<file path="config.mk">
export PLATFORM = ihp-sg13g2
export DESIGN_NAME = codec_capture
export DESIGN_NICKNAME = d
export VERILOG_FILES = /design/src/rtl/codec_capture_pkg.sv /design/src/rtl/sample_fifo.sv /design/src/rtl/codec_capture.sv
export SDC_FILE = /design/constraint.sdc
export NUM_CORES = 1
export LEC_CHECK = 0
export BUFFER_PORTS_ARGS = -buffer_cell sg13g2_buf_2
export CORE_MARGIN = 22
export CORE_UTILIZATION = 30
export CTS_BUF_LIST = sg13g2_buf_4
export CTS_CLUSTER_DIAMETER = 40
export DETAILED_ROUTE_END_ITERATION = 10
export PLACE_DENSITY = 0.47
export SLEW_MARGIN = 20
export SYNTH_ARGS = -nofsm -noshare
export SYNTH_HDL_FRONTEND = slang
export SYNTH_HIERARCHICAL = 1
export SYNTH_SLANG_ARGS = --single-unit
</file>
<file path="constraint.sdc">
create_clock -name clk -period 4.1 [get_ports clk]
set_input_delay 0.205 -clock clk [delete_from_list [all_inputs] [get_ports clk]]
set_output_delay 0.205 -clock clk [all_outputs]
set_load 0.1 [all_outputs]
</file>
<file path="src/rtl/codec_capture_pkg.sv">
// codec_capture_pkg: shared widths, capture FSM states and sample magnitude helper.
package codec_capture_pkg;
  localparam int SAMPLE_W = 16;
  localparam int PEAK_W = 15;
  typedef enum logic [1:0] {IDLE, ARM, RUN} cap_state_t;
  // -32768 has no positive counterpart, so it saturates to the largest magnitude
  function automatic logic [PEAK_W-1:0] magnitude(input logic [SAMPLE_W-1:0] s);
    logic [SAMPLE_W-1:0] a;
    a = s[SAMPLE_W-1] ? -s : s;
    return a[SAMPLE_W-1] ? {PEAK_W{1'b1}} : a[PEAK_W-1:0];
  endfunction
endpackage

</file>
<file path="src/rtl/sample_fifo.sv">
// sample_fifo: first-word-fall-through sample FIFO; a push is accepted when full if a pop frees a slot.
module sample_fifo import codec_capture_pkg::*; #(
  parameter int DEPTH = 4,
  parameter int AW = 2
) (
  input  logic                clk,
  input  logic                reset,
  input  logic                push,
  input  logic                ready,
  input  logic [SAMPLE_W-1:0] din,
  output logic [SAMPLE_W-1:0] dout,
  output logic                valid,
  output logic                accept,
  output logic [AW:0]         level
);
  logic [SAMPLE_W-1:0] mem [DEPTH];
  logic [AW-1:0] wr_ptr, rd_ptr;
  logic full, pop;
  assign full = level == (AW+1)'(DEPTH);
  assign valid = level != '0;
  assign pop = valid & ready;
  assign accept = push & (~full | pop);
  assign dout = valid ? mem[rd_ptr] : '0;
  always_ff @(posedge clk or negedge reset)
    if (!reset) begin
      wr_ptr <= '0;
      rd_ptr <= '0;
      level <= '0;
    end else begin
      if (accept) wr_ptr <= wr_ptr + AW'(1);
      if (pop) rd_ptr <= rd_ptr + AW'(1);
      level <= level + (AW+1)'(accept) - (AW+1)'(pop);
    end
  always_ff @(posedge clk)
    if (accept) mem[wr_ptr] <= din;
endmodule

</file>
<file path="src/rtl/codec_capture.sv">
// codec_capture: AC97 record-path receiver, frame-edge capture into a FIFO with valid/ready output.
// Optional peak-magnitude tracking is built when CODEC_CAPTURE_PEAK_EN is defined.
module codec_capture import codec_capture_pkg::*; #(
  parameter int DEPTH = 4,
  parameter int AW = 2
) (
  input  logic                clk,
  input  logic                reset,
  input  logic                New_Frame,
  input  logic [SAMPLE_W-1:0] sample_in,
  input  logic                enable,
  input  logic                clear,
  output logic [SAMPLE_W-1:0] sample_out,
  output logic                sample_valid,
  input  logic                sample_ready,
  output logic [AW:0]         level,
  output logic                overflow
`ifdef CODEC_CAPTURE_PEAK_EN
  , output logic [PEAK_W-1:0] peak
`endif
);
  cap_state_t state, next;
  logic nf_q, frame_edge, push, accept;
  assign frame_edge = New_Frame & ~nf_q;
  assign push = enable & frame_edge & (state == RUN);
  // the frame seen while arming may be partial, so it only moves the FSM to RUN
  always_comb begin
    next = !enable ? IDLE :
           state == IDLE ? ARM :
           (state == ARM && frame_edge) ? RUN : state;
  end
  always_ff @(posedge clk or negedge reset)
    if (!reset) begin
      state <= IDLE;
      nf_q <= 1'b0;
      overflow <= 1'b0;
    end else begin
      state <= next;
      nf_q <= New_Frame;
      overflow <= (push & ~accept) | (overflow & ~clear);
    end
  sample_fifo #(.DEPTH(DEPTH), .AW(AW)) u_fifo (
    .clk(clk), .reset(reset), .push(push), .ready(sample_ready), .din(sample_in),
    .dout(sample_out), .valid(sample_valid), .accept(accept), .level(level)
  );
`ifdef CODEC_CAPTURE_PEAK_EN
  logic [PEAK_W-1:0] mag, base;
  assign mag = magnitude(sample_in);
  assign base = clear ? '0 : peak;
  always_ff @(posedge clk or negedge reset)
    if (!reset) peak <= '0;
    else peak <= (accept && mag > base) ? mag : base;
`endif
endmodule

</file>
==> results.ini, run 1 <==
[place]
port_buffers = 42
gp_congestion = 0.497
pre_cts_ws_ns = 2.12
place_hpwl_um = 7800

[cts]
root_buffer = buf_4
clk_pin_slew_ns = 0.04
htreeDepth = 4
cts-resized-gates = 0
cts_sinks = 75
insertion_delay_ns = 0.28
tritoncts = built
cts_buffers = 17
clock_path_buffers = 2

[critical_path]
cp_max_fo = 8
crit_required_ns = 4.27
cp-start-kind = primary input
worst_ep_arrival_time_ns = 2.15
r2r_slack_ns = 2.26
endpoint_kind = flip-flop
crit_type = primary input to flip-flop

[die]
ios = 43
coreArea_mm2 = 0.0208
die_w_um = 189
die_area_mm2 = 0.0358
fp.dieH_um = 189
start_util_pct = 30.4
num_rows = 38
tapCellCount = 0

[synthesis]
yosysSeqAreaShare_pct = 58.1
avgSynthCellArea_um2 = 26.6
synthTopCellsByArea = dfrbpq_1 58%, mux2_1 15%, mux4_1 9.6%
yosys_warnings = 4
synth.ff_latch_count = 75
synth_top_area_share_pct = 58.1
syn_inst = 238
syn-cell-area_mm2 = 0.00633
yosysTopAreaCell = dfrbpq_1
synth.distinct_cells = 25

[route]
ant_nets = 0
wl_per_cell_um = 29.1
num_vias = 2048
drt-vias-per-instance = 5.54
drtIter0Drc = 32
drc = 0
first_pass_iters = 4
wirelength_um = 10800

[sta]
rsz0062_at_grt = false
drv_slew = 0
hold_viol_final = 0
tns_ns = 0
setup_slack_ns = 2.11
setup_viol = 0
period_needed_ns = 1.99
tightestPinTransition_ns = 0.401
slew_headroom_pct = 84.0
finalCritPeriodShare_pct = 48.5
drv_fanout = 1
timing.fmax_mhz = 503
skew_ns = 0.00598

[min_path]
hold_class = primary input to flip-flop

[power]
combPwrFrac_pct = 19.8
ir_drop_v = 0.00113
total_power_mw = 1.77
p_leak_nw = 869
swShare_pct = 19.4
power.switching_mw = 0.343
seqPwrFrac_pct = 61.7
clkPwrFrac_pct = 18.6
power.internal_mw = 1.43
power_density_mw_per_mm2 = 239

[outcome]
outcome = finished, violations left
violations = max-fanout violations

[layout]
antennaDiodeCount = 0
multi_input_area_mm2 = 0.00243
final_common_cell = dfrbpq_1
nets = 389
regArea_mm2 = 0.00367
fin_util_pct = 35.5
num-fill-cells = 1316
layout-drive-gt1-share_pct = 20.8
area_delta_synth_final_pct = 16.8
final_cell_mix = 75 x dfrbpq_1, 64 x tiehi, 52 x mux2_1

[grt]
antenna_found_initial = 0
grt_pass1_vias = 2380
grt_max_degree = 17
grt_usage_pct = 4.30
gr-total-overflow = 0
grt_first_pass_wirelength_um = 16700

[flow_run]
maxCapViolCount = 0

-- layer usage --
layer   routed length [um]  track usage [%]
Metal2                5350             9.51
Metal3                5310             7.83
Metal4                  97                0
Metal5                   0                0
-- metrics by stage --
stage               instances  cell area [um^2]  hold WS (ns)
floorplan                 301              6790         0.237
global placement          347              7100         0.280
detailed placement        347              7100         0.291
CTS                       370              7390        0.0730
global route              370              7390        0.0658
finish                    370              7390        0.0944
-- final cells by class --
| cell class | count | share of cell area [%] |
|---|---|---|
| flip-flops and latches | 75 | 49.7 |
| clock buffers | 17 | 3.34 |
| inverters | 5 | 0.368 |
| multi-input cells | 143 | 32.8 |
| clock inverters | 5 | 0.368 |
| repair buffers | 61 | 7.14 |
| tie cells | 64 | 6.28 |
-- kinds of logic (layout without fill, tap and decap cells) --
family | count (synthesis) | in the layout | share of synthesized area (%)
mux | 80 | 80 | 28.3
buf+inv | 19 | 88 | 3.50
flops | 75 | 75 | 58.1
xor+xnor | 5 | 5 | 1.15
compound gates | 12 | 12 | 1.72
simple gates | 46 | 46 | 7.14
other cells | 1 | 64 | 0.115
-- power groups by stage --
stage	clock network, mW	registers [mW]	logic [mW]
floorplan	0	1.09	0.305
global placement	0	1.10	0.352
detailed placement	0	1.10	0.352
CTS	0.344	1.09	0.353
global route	0.372	1.10	0.369
finish	0.328	1.09	0.350
-- what timing repair did --
item | 4_1_cts | 5_1_grt
setup buffers | 0 | 0
setup endpoints to repair | 0 | 0
hold buffers | 1 | 0
hold endpoints to repair | 1 | 0
-- state kept, by name, summed over array words and instances (netlist names) --
register	flops
u_fifo/level	3
state	2
u_fifo/rd_ptr	2
u_fifo/mem	64
overflow	1
u_fifo/wr_ptr	2
nf_q	1
-- synth_stat cells, drive strengths merged --
cell and n:
nand3 3, nand2b 3, mux4 16, buf 14, o21ai 8, nor2b 23
mux2 64, nor3 4, and2 3, nor2 3, nand3b 3, xor2 1
a21oi 4, nand2 3, tiehi 1, dfrbpq 75, or2 1, xnor2 4
inv 5
-- final timing paths --
check	from	to	depth (start not counted)
max in group asynchronous	reset	u_fifo/wr_ptr[1]	2
hold reg to reg	overflow	overflow	2
hold / removal	enable	state[1]	2
setup reg to reg	state[1]	u_fifo/mem[0][13]	8
min in group asynchronous	reset	nf_q	1
setup / recovery	New_Frame	u_fifo/mem[0][13]	10
-- critical path, stage by stage --
cell	delay, ns
dlygate4sd3_1	0.34
buf_2	0.07
nor2b_2	0.12
nand3_1	0.12
inv_1	0.16
o21ai_1	0.19
nor3_2	0.25
buf_1	0.20
buf_1	0.27
mux2_1	0.22
(Power assumes the default switching activity.)
==> inputs of run 2 (changes only) <==
PLACE_DENSITY = 0.49   (was 0.47)
clock period = 1.7 ns   (was 4.1 ns; I/O delays follow)
==> results.ini, run 2 (synthesized netlist as in run 1, its figures left out) <==
[die]
tapCellCount = 0  ; unchanged
fp.dieH_um = 189  ; unchanged
coreArea_mm2 = 0.0208  ; unchanged
die_w_um = 189  ; unchanged
die_area_mm2 = 0.0358  ; unchanged
start_util_pct = 30.4  ; unchanged
num_rows = 38  ; unchanged
ios = 43  ; unchanged

[critical_path]
crit_type = primary input to flip-flop  ; unchanged
r2r_slack_ns = 0.16  ; was 2.26 ns
slowest_delay_ns = 0.34  ; about the same
cp_max_fo = 8  ; unchanged
cp-start-kind = primary input  ; unchanged
worst_ep_arrival_time_ns = 1.73  ; was 2.15 ns
crit_start = New_Frame  ; unchanged
endpoint_kind = flip-flop  ; unchanged
worstReg2RegEnd = u_fifo/mem[0][3]  ; was u_fifo/mem[0][13]
cpLargestDelayFamily = buffers and inverters  ; unchanged
path_buf_inv = 4  ; was 5
slowest_stage = dlygate4sd3_1  ; unchanged
crit_chain = dlygate4sd3_1 > buf_2 > nor2b_2 > nand3_1 > inv_1 > o21ai_1 > nor3_2 > buf_1 > mux2_2  ; was dlygate4sd3_1 > buf_2 > nor2b_2 > nand3_1 > inv_1 > o21ai_1 > nor3_2 > buf_1 > buf_1 > mux2_1
crit_required_ns = 1.87  ; was 4.27 ns
reg2reg_from = state[1]  ; unchanged
r2r_cells = 7  ; was 8

[power]
power.internal_mw = 3.50  ; was 1.43 mW
combPwrFrac_pct = 20.9  ; was 19.8%
seqPwrFrac_pct = 61.0  ; was 61.7%
clkPwrFrac_pct = 18.1  ; was 18.6%
power_density_mw_per_mm2 = 538  ; was 239 mW/mm^2
swShare_pct = 19.0  ; was 19.4%
p_leak_nw = 849  ; was 869 nW
power.switching_mw = 0.823  ; was 0.343 mW
ir_drop_v = 0.00291  ; was 0.00113 V

[sta]
drv_slew = 0  ; unchanged
hold_viol_final = 0  ; unchanged
finalCritPeriodShare_pct = 92.0
tns_ns = 0  ; unchanged
timing.fmax_mhz = 639
period_needed_ns = 1.56
slew_headroom_pct = 84.1  ; was 84.0%
tightestPinTransition_ns = 0.399  ; was 0.401 ns
skew_ns = 0.00538  ; was 0.00598 ns
setup_viol = 0  ; unchanged
drv_fanout = 1  ; unchanged
rsz0062_at_grt = false  ; unchanged

[layout]
num-fill-cells = 1274  ; was 1316
top_register = u_fifo/mem  ; unchanged
antennaDiodeCount = 0  ; unchanged
fin_area_mm2 = 0.00803  ; was 0.00739 mm^2
layout-drive-gt1-share_pct = 22.4  ; was 20.8%
reg_top3 = u_fifo/mem x64, u_fifo/level x3  ; unchanged
final_common_cell = dfrbpq_1  ; unchanged
regArea_mm2 = 0.00367  ; unchanged
largest_reg_flops = 64  ; unchanged
final_cell_mix = 75 x dfrbpq_1, 64 x tiehi, 52 x mux2_1  ; unchanged
multi_input_area_mm2 = 0.00243  ; unchanged
area_delta_synth_final_pct = 26.9  ; was 16.8%
nets = 408  ; was 389

[grt]
grt_first_pass_wirelength_um = 16700  ; about the same
grt_max_degree = 17  ; unchanged
grt_pass1_vias = 2404  ; was 2380
antenna_found_initial = 0  ; unchanged
grt_usage_pct = 4.31  ; was 4.30%
gr-total-overflow = 0  ; unchanged

[place]
port_buffers = 42  ; unchanged
placed_cell_area_mm2 = 0.00745  ; was 0.00710 mm^2
place_hpwl_um = 8040  ; was 7800 um
gp_congestion = 0.490  ; was 0.497

[route]
wl_per_cell_um = 27.7  ; was 29.1 um
wl_metal4_um = 26  ; was 97 um
wirelength_um = 10800  ; about the same
ant_nets = 0  ; unchanged
wl_metal3_um = 5430  ; was 5310 um
first_pass_iters = 4  ; unchanged
wl_metal2_um = 5310  ; was 5350 um
drt-vias-per-instance = 5.48  ; was 5.54
num_vias = 2130  ; was 2048
drc = 0  ; unchanged
drtIter0Drc = 58  ; was 32

[cts]
clk_pin_slew_ns = 0.04  ; about the same
tritoncts = built  ; unchanged
postCtsSetupBuffers = 0  ; unchanged
insertion_delay_ns = 0.29  ; was 0.28 ns
root_buffer = buf_4  ; unchanged
htreeDepth = 4  ; unchanged
cts_sinks = 75  ; unchanged
cts_buffers = 17  ; unchanged
clock_path_buffers = 2  ; unchanged

[min_path]
hold_start = sample_in[13]  ; was enable
hold_depth = 2  ; unchanged
hold_class = primary input to flip-flop  ; unchanged
hold_path_end = u_fifo/mem[0][13]  ; was state[1]

[outcome]
violations = max-fanout violations  ; unchanged
outcome = finished, violations left  ; unchanged

[flow_run]
maxCapViolCount = 0  ; unchanged

-- run 2: cell types whose count changed in the layout (fill, tap and decap cells not counted), sizes merged --
cell	before	now
buf	77	78
dlygate4sd3	1	19
-- run 2: timing repair --
action,CTS,global route
resized for setup,0,1
hold buffers,9,10
setup endpoints to repair,0,1
hold endpoints to repair,13,21
-- run 2: final cells by class --
cell class	count	share of cell area, %
flip-flops and latches	75	45.7
multi-input cells	143	30.2
repair buffers	80	14.5
tie cells	64	5.78
clock buffers	17	3.07
clock inverters	5	0.339
inverters	5	0.339
-- run 2: power groups by stage --
stage	Combinational, mW	Clock [mW]	Sequential, mW
global route	0.956	0.877	2.65
global placement	0.892	0	2.68
detailed placement	0.889	0	2.68
finish	0.906	0.781	2.64
CTS	0.903	0.811	2.64
floorplan	0.736	0	2.63
-- run 2: worst max-delay path by stage --
stage	to	slack, ns	cells after the start
2_1_floorplan	sample_out[10]	0.11	4
3_3_place_gp	u_fifo/mem[2][15]	0.21	7
3_5_place_dp	u_fifo/mem[2][15]	0.14	7
4_1_cts	sample_out[6]	0.12	4
5_1_grt	u_fifo/mem[0][4]	0.01	7
6_report	u_fifo/mem[0][3]	0.14	9
-- run 2: worst reg2reg max path: cells and delay by family (launching register included) --
kind | cells | stage delay, ns
AO/OA/AOI/OAI | 1 | 0.20
buffers and inverters | 2 | 0.41
flip-flops | 1 | 0.20
AND/OR/NAND/NOR | 3 | 0.38
multiplexers | 1 | 0.23
-- run 2: layer usage --
| metal | global-route usage (%) | share of wire, % | up-vias |
|---|---|---|---|
| Metal4 | 0 | 0.24 | 0 |
| Metal5 | 0 | 0 | - |
| Metal1 | - | - | 1167 |
| Metal2 | 9.45 | 49 | 957 |
| Metal3 | 7.90 | 50 | 6 |
-- run 2: per-stage QoR --
stage / power [mW] / util (%) / setup slack [ns] / cells / hold WS, ns
floorplan: 3.36 / - / 0.108 / 301 / 0.117
global placement: 3.57 / 35.8 / 0.214 / 348 / 0.183
detailed placement: 3.56 / 35.8 / 0.143 / 348 / 0.184
CTS: 4.36 / 37.8 / 0.122 / 379 / 0.000580
global route: 4.48 / 38.6 / 0.0108 / 389 / 0.000391
finish: 4.32 / 38.6 / 0.135 / 389 / 0.0213
==> inputs of run 3 (changes only) <==
==> constraint.sdc (replaced) <==
create_clock -name clk -period 1.7 [get_ports clk]
set_input_delay 0.255 -clock clk [delete_from_list [all_inputs] [get_ports clk]]
set_output_delay 0.255 -clock clk [all_outputs]
set_load 0.1 [all_outputs]
==> results.ini, run 3 (synthesized netlist as in run 1, its figures left out) <==
[critical_path]
worst_ep_arrival_time_ns = 1.32  ; was 1.73 ns
crit_required_ns = 1.44  ; was 1.87 ns
r2r_slack_ns = 0.31  ; was 0.16 ns
slowest_delay_ns = 0.30  ; was 0.34 ns
crit_chain = buf_1 > mux4_1 > nor2b_1 > buf_2  ; was dlygate4sd3_1 > buf_2 > nor2b_2 > nand3_1 > inv_1 > o21ai_1 > nor3_2 > buf_1 > mux2_2
r2r_cells = 7  ; unchanged
endpoint_kind = primary output  ; was flip-flop
worstReg2RegEnd = u_fifo/mem[0][7]  ; was u_fifo/mem[0][3]
crit_type = flip-flop to primary output  ; was primary input to flip-flop
reg2reg_from = state[1]  ; unchanged
slowest_stage = mux4_1  ; was dlygate4sd3_1
cp-start-kind = flip-flop  ; was primary input
cp_max_fo = 5  ; was 8
crit_start = u_fifo/rd_ptr[0]  ; was New_Frame

[die]
die_area_mm2 = 0.0358  ; unchanged
start_util_pct = 30.4  ; unchanged
fp.dieH_um = 189  ; unchanged
tapCellCount = 0  ; unchanged
num_rows = 38  ; unchanged
die_w_um = 189  ; unchanged
ios = 43  ; unchanged
coreArea_mm2 = 0.0208  ; unchanged

[power]
total_power_mw = 4.29  ; was 4.32 mW
power_density_mw_per_mm2 = 555  ; was 538 mW/mm^2
ir_drop_v = 0.00473  ; was 0.00291 V
p_leak_nw = 859  ; was 849 nW

[sta]
skew_ns = 0.00606  ; was 0.00538 ns
slew_headroom_pct = 88.4  ; was 84.1%
hold_viol_final = 0  ; unchanged
tightestPinTransition_ns = 0.291  ; was 0.399 ns
rsz0062_at_grt = false  ; unchanged
period_needed_ns = 1.58  ; was 1.56 ns
holdWs_ns = 0.0654  ; was 0.0213 ns
finalCritPeriodShare_pct = 92.9  ; was 92.0%
setup_slack_ns = 0.121  ; was 0.135 ns
drv_slew = 0  ; unchanged
drv_fanout = 1  ; unchanged
timing.fmax_mhz = 633  ; was 639 MHz
setup_viol = 0  ; unchanged
tns_ns = 0  ; unchanged

[min_path]
hold_path_end = nf_q  ; was u_fifo/mem[0][13]
hold_class = primary input to flip-flop  ; unchanged
hold_depth = 1  ; was 2
hold_start = New_Frame  ; was sample_in[13]

[place]
pre_cts_ws_ns = 0.125  ; was 0.143 ns
gp_congestion = 0.496  ; was 0.490
placed_cell_area_mm2 = 0.00745  ; about the same
place_hpwl_um = 8020  ; was 8040 um
port_buffers = 42  ; unchanged
place_inst = 352  ; was 348

[cts]
tritoncts = built  ; unchanged
cts_buffers = 17  ; unchanged
clock_path_buffers = 2  ; unchanged
postCtsSetupBuffers = 0  ; unchanged
hold_buffers = 0  ; was 9
htreeDepth = 4  ; unchanged
root_buffer = buf_4  ; unchanged
cts-resized-gates = 0  ; unchanged
insertion_delay_ns = 0.28  ; was 0.29 ns
clk_pin_slew_ns = 0.04  ; about the same
cts_sinks = 75  ; unchanged

[layout]
fin_util_pct = 37.1  ; was 38.6%
area_delta_synth_final_pct = 22.0  ; was 26.9%
reg_top3 = u_fifo/mem x64, u_fifo/level x3  ; unchanged
fin_area_mm2 = 0.00772  ; was 0.00803 mm^2
layout-drive-gt1-share_pct = 22.7  ; was 22.4%
largest_reg_flops = 64  ; unchanged
regArea_mm2 = 0.00367  ; unchanged
top_register = u_fifo/mem  ; unchanged
antennaDiodeCount = 0  ; unchanged
final_cell_mix = 75 x dfrbpq_1, 64 x tiehi, 52 x mux2_1  ; unchanged
num-fill-cells = 1293  ; was 1274
stdcell_count = 374  ; was 389
multi_input_area_mm2 = 0.00243  ; unchanged
nets = 393  ; was 408
final_common_cell = dfrbpq_1  ; unchanged

[outcome]
violations = max-fanout violations  ; unchanged
outcome = finished, violations left  ; unchanged

[route]
ant_nets = 0  ; unchanged
wirelength_um = 10600  ; was 10800 um
drc = 0  ; unchanged
first_pass_iters = 3  ; was 4
wl_per_cell_um = 28.4  ; was 27.7 um
num_vias = 2021  ; was 2130
drtIter0Drc = 86  ; was 58
drt-vias-per-instance = 5.40  ; was 5.48

[grt]
grt_pass1_vias = 2369  ; was 2404
grt_max_degree = 17  ; unchanged
grt_usage_pct = 4.25  ; was 4.31%
antenna_found_initial = 0  ; unchanged
gr-total-overflow = 0  ; unchanged
grt_first_pass_wirelength_um = 16500  ; was 16700 um

[flow_run]
maxCapViolCount = 0  ; unchanged

==> run 3: worst max-delay path by stage <==
stage | to | slack [ns] | depth (start not counted)
3_3_place_gp | u_fifo/mem[0][9] | 0.13 | 8
3_5_place_dp | u_fifo/mem[0][9] | 0.13 | 8
6_report | sample_out[3] | 0.12 | 4
4_1_cts | sample_out[4] | 0.07 | 4
2_1_floorplan | sample_out[10] | -0.06 | 4
5_1_grt | sample_out[2] | 0.006 | 4
==> run 3: where the power goes <==
part | total, mW | switching [mW] | internal [mW]
Clock | 0.780 | 0.406 | 0.373
Combinational | 0.891 | 0.339 | 0.551
Sequential | 2.62 | 0.0743 | 2.54
Total | 4.29 | 0.820 | 3.47
==> run 3: layout make-up <==
cell class / instances / area share (%)
Sequential cell: 75 / 47.6
Multi-Input combinational cell: 143 / 31.4
Timing Repair Buffer: 65 / 11.1
Tie cell: 64 / 6.01
Clock buffer: 17 / 3.19
Clock inverter: 5 / 0.352
Inverter: 5 / 0.352
==> run 3: routing by layer <==
layer | vias to the layer above | wire (um) | track usage (%)
Metal1 | 1129 | - | -
Metal2 | 892 | 5290 | 9.34
Metal4 | 0 | 0 | 0
Metal3 | 0 | 5340 | 7.81
Metal5 | - | 0 | 0
==> run 3: critical path: cells and delay by family, from the launching register on <==
family,cells,cell delay (ns)
buf+inv,2,0.46
mux,1,0.30
flops,1,0.21
simple gates,1,0.08
